**config.mk**
```make
export PLATFORM = asap7
export DESIGN_NAME = staticisor_seq
export DESIGN_NICKNAME = d
export VERILOG_FILES = /design/src/rtl/staticisor_seq.sv
export SDC_FILE = /design/constraint.sdc
export NUM_CORES = 1
export LEC_CHECK = 0
export ABC_AREA = 1
export BUFFER_PORTS_ARGS = -buffer_cell BUFx2_ASAP7_75t_R
export CORE_UTILIZATION = 47
export CORNER = TC
export DETAILED_ROUTE_END_ITERATION = 8
export PLACE_DENSITY = 0.85
export SLEW_MARGIN = 20
export SYNTH_ARGS = -nofsm -noshare
export SYNTH_HDL_FRONTEND = slang
export SYNTH_SLANG_ARGS = --single-unit
```
**constraint.sdc**
```tcl
# times in ps, capacitances in fF
create_clock -name clk -period 220 [get_ports clk]
set_input_delay 55 -clock clk [delete_from_list [all_inputs] [get_ports clk]]
set_output_delay 55 -clock clk [all_outputs]
set_load 3 [all_outputs]
```
**src/rtl/staticisor_seq.sv**
```systemverilog
// Line/function staticisor with an internal SCAN1/ACTION1/SCAN2/ACTION2 sequencer,
// gated store address and manual line entry. Optional breakpoint: STAT_BREAK_EN.
module staticisor_seq #(
  parameter int INSTR_BITS = 32,
  parameter int L_BITS     = 5,
  parameter int L_LSB      = 0,
  parameter int F_BITS     = 3,
  parameter int F_LSB      = 13
) (
  input  logic                  clk,
  input  logic                  rst_n,
  input  logic                  run,
  input  logic                  step,
  input  logic                  halt,
  input  logic [INSTR_BITS-1:0] instr,
  input  logic                  instr_vld,
  input  logic [L_BITS-1:0]     man_l,
  input  logic [L_BITS-1:0]     man_key,
`ifdef STAT_BREAK_EN
  input  logic                  bp_en,
  input  logic [L_BITS-1:0]     bp_addr,
  output logic                  bp_hit,
`endif
  output logic [L_BITS-1:0]     l_stat,
  output logic [F_BITS-1:0]     f_stat,
  output logic [L_BITS-1:0]     l_addr,
  output logic [2:0]            beat,
  output logic                  action,
  output logic                  stopped
);

  generate
    if ((L_LSB + L_BITS > INSTR_BITS) || (F_LSB + F_BITS > INSTR_BITS)) begin : g_bad_field
      $error("staticisor_seq: instruction field exceeds INSTR_BITS");
    end
  endgenerate

  // The state encoding doubles as the externally visible beat code.
  typedef enum logic [2:0] {
    ST_STOP = 3'd0,
    ST_S1   = 3'd1,
    ST_A1   = 3'd2,
    ST_S2   = 3'd3,
    ST_A2   = 3'd4
  } state_t;

  state_t            state, state_nxt;
  logic              step_q;
  logic [L_BITS-1:0] key_q;
  logic              by_step, by_step_nxt;
  logic              step_rise;
  logic [L_BITS-1:0] key_rise;
  logic              start;
  logic              bp_stop;
  logic              unused_instr;

  assign step_rise    = step & ~step_q;
  assign key_rise     = man_key & ~key_q;
  assign start        = run | step_rise;
  assign unused_instr = ^instr;

`ifdef STAT_BREAK_EN
  assign bp_stop = bp_en && (l_stat == bp_addr);
`else
  assign bp_stop = 1'b0;
`endif

  always_comb begin
    state_nxt   = state;
    by_step_nxt = by_step;
    case (state)
      ST_STOP: begin
        if (start) begin
          state_nxt   = ST_S1;
          // A step edge only means single-instruction when the machine is not running.
          by_step_nxt = step_rise & ~run;
        end
      end
      ST_S1: state_nxt = ST_A1;
      ST_A1: if (instr_vld) state_nxt = ST_S2;
      ST_S2: state_nxt = ST_A2;
      ST_A2: begin
        if (halt || by_step || !run || bp_stop) state_nxt = ST_STOP;
        else                                    state_nxt = ST_S1;
      end
      default: state_nxt = ST_STOP;
    endcase
  end

  always_ff @(posedge clk) begin
    if (!rst_n) begin
      state   <= ST_STOP;
      step_q  <= 1'b0;
      key_q   <= '0;
      by_step <= 1'b0;
      l_stat  <= '0;
      f_stat  <= '0;
    end else begin
      state   <= state_nxt;
      step_q  <= step;
      key_q   <= man_key;
      by_step <= by_step_nxt;
      if (state == ST_A1 && instr_vld) begin
        l_stat <= instr[L_LSB +: L_BITS];
        f_stat <= instr[F_LSB +: F_BITS];
      end else if (state == ST_STOP && !start) begin
        // Each key edge loads only its own bit; start wins over manual entry.
        l_stat <= (l_stat & ~key_rise) | (man_l & key_rise);
      end
    end
  end

`ifdef STAT_BREAK_EN
  always_ff @(posedge clk) begin
    if (!rst_n) begin
      bp_hit <= 1'b0;
    end else if (state == ST_A2 && bp_stop) begin
      bp_hit <= 1'b1;
    end else if (state == ST_STOP && start) begin
      bp_hit <= 1'b0;
    end
  end
`endif

  assign beat    = state;
  assign action  = (state == ST_A1) || (state == ST_A2);
  assign stopped = (state == ST_STOP);
  assign l_addr  = l_stat & {L_BITS{state == ST_A2}};

endmodule

```
==> out/qor.yml, run 1 <==
syn-num-nets: 183
yosysUniqueCellTypes: 23
gp_congestion: 0.503
hold_path_class: "in -> reg"
cts_buffers: 3
clockBufferDepth: 2
cp_data_required_time_ps: 165
max_freq_mhz: 3860
syn_inst: 135
fin_cells: 229
p_total_mw: 0.309
critPathLaunchType: "flop"
avgViaCountPerCell: 5.41
io_buffers: 41
grt_max_degree: 19
dieArea_sq_um: 62.7
violations: "negative setup slack"
syn_to_final_growth_pct: 39.0
timing.setup.tns_ps: -396
synth_common_cells: "DFFHQNx1 (18), INVx1 (18), NAND2x1 (16)"
synth_top_area_share_pct: 31.9
antenna_left: 0
io_pins: 66
status: "finished, violations left"
grt_use_total_pct: 6.79
drt_wl_total_microns: 302
place_area_sq_um: 20.7
syn_area_per_cell_sq_um: 0.122
p_per_area_nw_per_um2: 13500
drive_gt1_share_pct: 47.1
rsz0062_at_grt: "yes"
synth_seq_cells: 18
finClkSkew_ps: 3.30
clock_sinks: 18
crit_path_end_kind: "primary output"
maxSlewViolCount: 0
period_minus_slack_ps: 259
initial_core_util_pct: 49.3
drc: 0
clkLatencyLatePin_ps: 46
tightestPinTransition_ps: 83.3
routedWlPerCell_microns: 1.32
nNetsFinal: 236
hold_ws_ps: 24.9
p_leak_nw: 22.3
clk_pin_slew_ps: 32
dr.pass1.iters: 2
max-slew-margin-rel_pct: 74.0
drtIter0Drc: 15
async_flop_share_pct: 0
core_sq_um: 33.4
cap_violations: 0
rows: 21
critPathKind: "reg -> out"
fin_crit_sh_pct: 118
grt_overflow: 0
die_h_microns: 7.92
post-place-cells: 220
hpwl_microns: 252
cts_tree: "done"
grt_pass1_wl_microns: 536
worstPathArrival_ps: 204
final_area_sq_um: 22.9
yosys_warnings: 1
ir_drop_mv: 6.22
netlist_area_sq_um: 16.5
htreeDepth: 1
hold_violations: 0
synthFlopType: "DFFHQNx1"
clock-root-buffer: "BUFx2"
antennaDiodeCount: 0
worst_slack_ps: -39.3
yosysSeqAreaShare_pct: 31.9
vias: 1238
grt_pass1_vias: 1309
synth_top_area_cell: "DFFHQNx1"
path_max_fanout: 5
die-width_microns: 7.92
synthTopCellsByArea: "DFFHQNx1 (32%), OAI21x1 (9.9%), NAND2x1 (8.5%)"
setup_viol_count_final: 18
==> cells in the final DEF, fill, tap and decap left out, types with 2 or more instances in the layout <==
master and n:
BUFx2 34, OA21x2 2, BUFx3 4, AO21x1 2, NAND3x2 2, INVx2 2, NOR2x1 11, INVx1 17
OAI21x1 14, NAND2x1 16, BUFx4f 3, DFFHQNx1 18, OR3x1 4, AND2x2 13, AOI21x1 7, NAND2x2 5
BUFx6f 15, NOR2x2 4, AND3x1 9
==> power by group <==
part | switching [mW] | internal (mW) | leakage, nW
Clock | 0.0310 | 0.0224 | 0.341
Sequential | 0.00601 | 0.109 | 4.04
Combinational | 0.0733 | 0.0674 | 17.9
Total | 0.110 | 0.199 | 22.3
==> registers in the layout, summed over array words and instances, names as in the netlist <==
name	flops
by_step	1
key_q	5
beat	3
f_stat	3
l_stat	5
step_q	1
==> kinds of logic (layout without fill, tap and decap cells) <==
family,after synthesis,count (layout),synth area share [%]
AO/OA/AOI/OAI,25,25,17.2
AND/OR/NAND/NOR,66,66,40.6
flip-flops,18,18,31.9
buffers and inverters,26,78,10.4
==> worst paths after layout <==
path,slack (ps),start,to,depth (start not counted)
worst max-delay path,-39,beat[1],l_addr[4],4
worst min-delay path,25,man_key[3],key_q[3],2
worst max register to register,-17,beat[1],beat[0],8
worst min register to register,66,f_stat[2],f_stat[2],2
==> repair_timing <==
item,in CTS,in global routing
setup endpoints to repair,16,21
hold buffers,0,0
gates resized for setup,27,9
setup buffers,5,1
pin swaps,9,4
==> worst max-delay path, stage by stage (launching register included) <==
cell	delay (ps)
DFFHQNx1	74
NAND2x2	25
NOR2x2	17
AND2x2	24
BUFx6f	18
==> through the flow <==
step	worst slack (ps)	util (%)
5_1_grt	-48.5	68.5
3_3_place_gp	1.44	62.1
3_5_place_dp	-1.91	62.1
4_1_cts	-42.2	67.6
2_1_floorplan	3.16	-
6_report	-39.3	68.5
==> metal layers <==
metal	vias to the layer above	share of wire [%]	track usage (%)	wire [microns]
M7	-	0	0	0
M6	0	0	0	0
M5	0	7.6	3.43	23
M4	29	8.6	2.48	26
M3	68	51	14.6	153
M2	619	32	12.6	98
M1	522	-	-	-
==> layout make-up <==
| type | count | area (sq um) |
|---|---|---|
| fill | 175 | 10.5 |
| multi-input combinational | 91 | 9.75 |
| timing repair buffer | 53 | 5.29 |
| tap | 42 | 1.22 |
| inverter | 21 | 1.02 |
| clock buffer | 4 | 0.335 |
| sequential | 18 | 5.25 |
No activity file was read; power rests on OpenSTA's default activity.
==> run 2: changes to the inputs <==
- MAX_ROUTING_LAYER: default -> M5
- PLACE_DENSITY: 0.85 -> 0.81
==> run 2 against run 1 <==
Effect of this change: the flow still finishes with violations (negative setup slack); worst setup slack got worse by 1.8 ps; hold slack lost 0.14 ps; cell count grew 1.3%; total power hardly changed; flip-flop and latch count stayed put; combinational power about the same; clock power up 2%; core utilization rose by 0.79 points; first-iteration DRC count shrank 13%; global-route usage increased by 2.2 points; critical path type unchanged; largest cell class unchanged; highest routed layer unchanged.
==> out/qor.yml, run 2 (synthesis results as in run 1) <==
vias: 1266
routedWlPerCell_microns: 1.37
cts-hold-fix-buffers: 0
initial_core_util_pct: 49.3
finClkSkew_ps: 3.76
path_max_fanout: 5
hpwl_microns: 254
drc: 0
clock-root-buffer: "BUFx2"
cts_buffers: 3
clockBufferDepth: 2
top_layer: "M5"
crit_slowest_cell: "DFFHQNx1"
crit_path_start: "beat[1]"
top_regs: "key_q x5, l_stat x5"
violations: "negative setup slack"
place_area_sq_um: 20.9
clkLatencyLatePin_ps: 46
ir_drop_mv: 7.53
drive_gt1_share_pct: 48.4
die-width_microns: 7.92
final_common_cell: "BUFx2"
cp_data_required_time_ps: 165
nNetsFinal: 239
cts_tree: "done"
grt_pass1_wl_microns: 543
fin_cells: 232
critPathLaunchType: "flop"
utilization_pct: 69.3
p_per_area_nw_per_um2: 13400
syn_to_final_growth_pct: 40.6
period_minus_slack_ps: 261
crit_path_max_incr_delay_ps: 74
worstPathArrival_ps: 206
wl_m3_microns: 155
htreeDepth: 1
drt_wl_total_microns: 318
crit_path_end_kind: "primary output"
hold_path_class: "in -> reg"
min_from: "man_key[3]"
wl_m2_microns: 118
grt_overflow: 0
fin_crit_sh_pct: 119
clk_pin_slew_ps: 34
io_buffers: 41
max_freq_mhz: 3830
core_sq_um: 33.4
p_leak_nw: 23.0
max-slew-margin-rel_pct: 73.4
clock_sinks: 18
antennaDiodeCount: 0
final_area_sq_um: 23.1
layout_common_cells: "BUFx2 (34), DFFHQNx1 (18), BUFx6f (18)"
cap_violations: 0
post-place-cells: 221
dieArea_sq_um: 62.7
grt_max_degree: 19
setup_viol_count_final: 18
dr.pass1.iters: 2
wl_m4_microns: 22
drtIter0Drc: 13
status: "finished, violations left"
rows: 21
maxSlewViolCount: 0
antenna_left: 0
r2r_start: "beat[0]"
rsz0062_at_grt: "yes"
tightestPinTransition_ps: 85.1
worst_slack_ps: -41.1
crit_chain: "NAND2x2, NOR2x2, AND2x2, BUFx6f"
grt_pass1_vias: 1360
avgViaCountPerCell: 5.46
gp_congestion: 0.559
die_h_microns: 7.92
io_pins: 66
grt_use_total_pct: 8.99
critPathKind: "reg -> out"
hold_violations: 0
run 2: report_power, final:
part / switching, mW / internal (mW) / total (mW)
logic: 0.0735 / 0.0658 / 0.139
clock network: 0.0321 / 0.0224 / 0.0544
registers: 0.00621 / 0.109 / 0.116
total: 0.112 / 0.197 / 0.309
run 2: stage by stage:
step | hold slack (ps) | setup TNS [ps] | worst slack [ps] | power (mW)
after global routing | 23.8 | -556 | -47.7 | 0.318
after detailed placement | 66.4 | -10.4 | -3.91 | 0.235
final | 24.8 | -422 | -41.1 | 0.309
after global placement | 65.9 | 0 | 1.57 | 0.233
after CTS | 23.8 | -412 | -43.6 | 0.306
after floorplan | 61.8 | 0 | 3.16 | 0.207
run 2: timing repair:
action	in CTS	in global routing
setup buffers	4	4
setup endpoints to repair	16	19
pin swaps	9	12
gates resized for setup	29	5
run 2: layer usage:
layer  vias up  global-route usage (%)
M7           -                       -
M6           0                       -
M5           0                    2.79
M4          24                    2.13
M3          62                    14.5
M2         652                    14.1
M1         528                       -
run 2: area by class of cell:
cell class | instances | area (sq um)
inverter | 21 | 1.02
fill | 181 | 10.2
tap | 42 | 1.22
multi-input combinational | 91 | 9.81
clock buffer | 4 | 0.335
sequential | 18 | 5.25
timing repair buffer | 56 | 5.50
run 2: path summary, 6_finish.rpt:
kind               endpoint  slack (ps)  cells after the start
setup / recovery  l_addr[2]         -41                      4
hold / removal     key_q[3]          25                      2
hold reg to reg   f_stat[1]          66                      2
setup reg to reg  f_stat[0]         -21                      8
run 2: critical path, delay by kind of cell (launching register included):
kind,cells,cell delay [ps]
simple gates,3,67
flops,1,74
buf+inv,1,18
==> run 3: changes to the inputs <==
- clock period: 220 -> 250 ps (I/O delays scaled with it)
==> run 3 against run 2 <==
Effect of this change: the run still ends with negative setup slack unresolved; worst setup slack improved by 28 ps; combinational power decreased by 14%; hold slack gained 8.4 ps.
==> out/qor.yml, run 3 (synthesis results as in run 1) <==
drc: 0
clock_sinks: 18
antennaDiodeCount: 0
clock-root-buffer: "BUFx2"
hold_violations: 0
cts_buffers: 3
ir_drop_mv: 6.37
layout_common_cells: "BUFx2 (36), DFFHQNx1 (18), INVx1 (17)"
io_buffers: 41
tightestPinTransition_ps: 84.3
worst_hold_path.endpoint: "key_q[3]"
finClkSkew_ps: 3.54
drtIter0Drc: 25
r2r_end: "f_stat[2]"
maxSlewViolCount: 0
path_max_fanout: 5
rr_worst_depth: 9
die-width_microns: 7.92
fin_crit_sh_pct: 105
cts-hold-fix-buffers: 0
rrSetupSlack_ps: -8
max_freq_mhz: 3800
rsz0062_at_grt: "yes"
routedWlPerCell_microns: 1.33
avgViaCountPerCell: 5.29
clockBufferDepth: 2
period_minus_slack_ps: 263
nNetsFinal: 243
critPathKind: "reg -> out"
p_leak_nw: 22.3
dieArea_sq_um: 62.7
max-slew-margin-rel_pct: 73.6
worstPathArrival_ps: 201
hpwl_microns: 250
syn_to_final_growth_pct: 38.9
final_common_cell: "BUFx2"
vias: 1249
setup_viol_count_final: 13
rows: 21
whs_path_depth: 2
htreeDepth: 1
crit_path_end_kind: "primary output"
grt_max_degree: 19
grt_pass1_vias: 1308
p_per_area_nw_per_um2: 11800
dr.pass1.iters: 2
grt_pass1_wl_microns: 523
cts_tree: "done"
initial_core_util_pct: 49.3
clkLatencyLatePin_ps: 46
io_pins: 66
gp_congestion: 0.558
drt_wl_total_microns: 314
antenna_left: 0
die_h_microns: 7.92
status: "finished, violations left"
critPathLaunchType: "flop"
min_from: "man_key[3]"
fillers: 177
grt_use_total_pct: 8.73
r2r_start: "beat[0]"
cap_violations: 0
violations: "negative setup slack"
cp_data_required_time_ps: 188
drive_gt1_share_pct: 47.9
grt_overflow: 0
worst_slack_ps: -13.5
p_total_mw: 0.269
hold_path_class: "in -> reg"
core_sq_um: 33.4
top_regs: "key_q x5, l_stat x5"
clk_pin_slew_ps: 33
timing.setup.tns_ps: -107
run 3: changes by cell type in the layout (fill, tap and decap cells not counted), sizes merged:
cell	change
BUF	+4
run 3: worst max-delay path by stage:
stage                       start  slack [ps]         to
after floorplan           beat[0]          33    beat[0]
after CTS                 beat[0]         -15  l_addr[2]
after detailed placement  beat[0]          26  l_stat[1]
after global routing      beat[0]         -23  l_addr[3]
after global placement    beat[1]          30    beat[0]
final                     beat[0]         -13  l_addr[2]
run 3: power by group:
group          internal, mW  total (mW)  switching (mW)
Combinational        0.0568       0.120          0.0634
Clock                0.0197      0.0474          0.0277
Sequential           0.0962       0.101         0.00489
run 3: layer usage:
| layer | wire (microns) | part of all wire (%) | global-route usage (%) | vias up |
|---|---|---|---|---|
| M1 | - | - | - | 537 |
| M2 | 114 | 36 | 13.0 | 631 |
| M3 | 150 | 48 | 13.9 | 57 |
| M4 | 24 | 7.6 | 2.48 | 24 |
| M5 | 24 | 7.6 | 3.36 | 0 |
| M6 | 0 | 0 | - | 0 |
| M7 | 0 | 0 | - | - |
run 3: critical path, stage by stage, from the launching register on:
cell and delay, ps:
DFFHQNx1 69, NAND2x2 26, NOR2x2 17, AND2x2 24, BUFx6f 18
run 3: cell type report:
type	instances	area, sq um	share of cell area (%)
clock buffer	4	0.335	1.47
inverter	21	1.02	4.46
multi-input combinational	91	9.56	41.8
sequential	18	5.25	23.0
tap	42	1.22	5.36
timing repair buffer	60	5.47	23.9
run 3: what timing repair did:
| action | 4_1_cts | 5_1_grt |
|---|---|---|
| setup buffers | 5 | 7 |
| gates cloned | 0 | 0 |
| setup endpoints to repair | 7 | 16 |
| pin swaps | 4 | 11 |
| gates resized for setup | 19 | 6 |
run 3: through the flow:
| stage | cells | instance area [sq um] | setup WS [ps] | util (%) | hold WS, ps |
|---|---|---|---|---|---|
| global route | 236 | 22.9 | -22.8 | 68.5 | 31.6 |
| floorplan | 135 | 16.5 | 33.2 | - | 64.1 |
| detailed placement | 220 | 20.6 | 26.1 | 61.6 | 66.4 |
| global placement | 220 | 20.6 | 30.3 | 61.6 | 65.9 |
| finish | 236 | 22.9 | -13.5 | 68.5 | 33.2 |
| CTS | 229 | 22.0 | -14.6 | 66.1 | 32.2 |
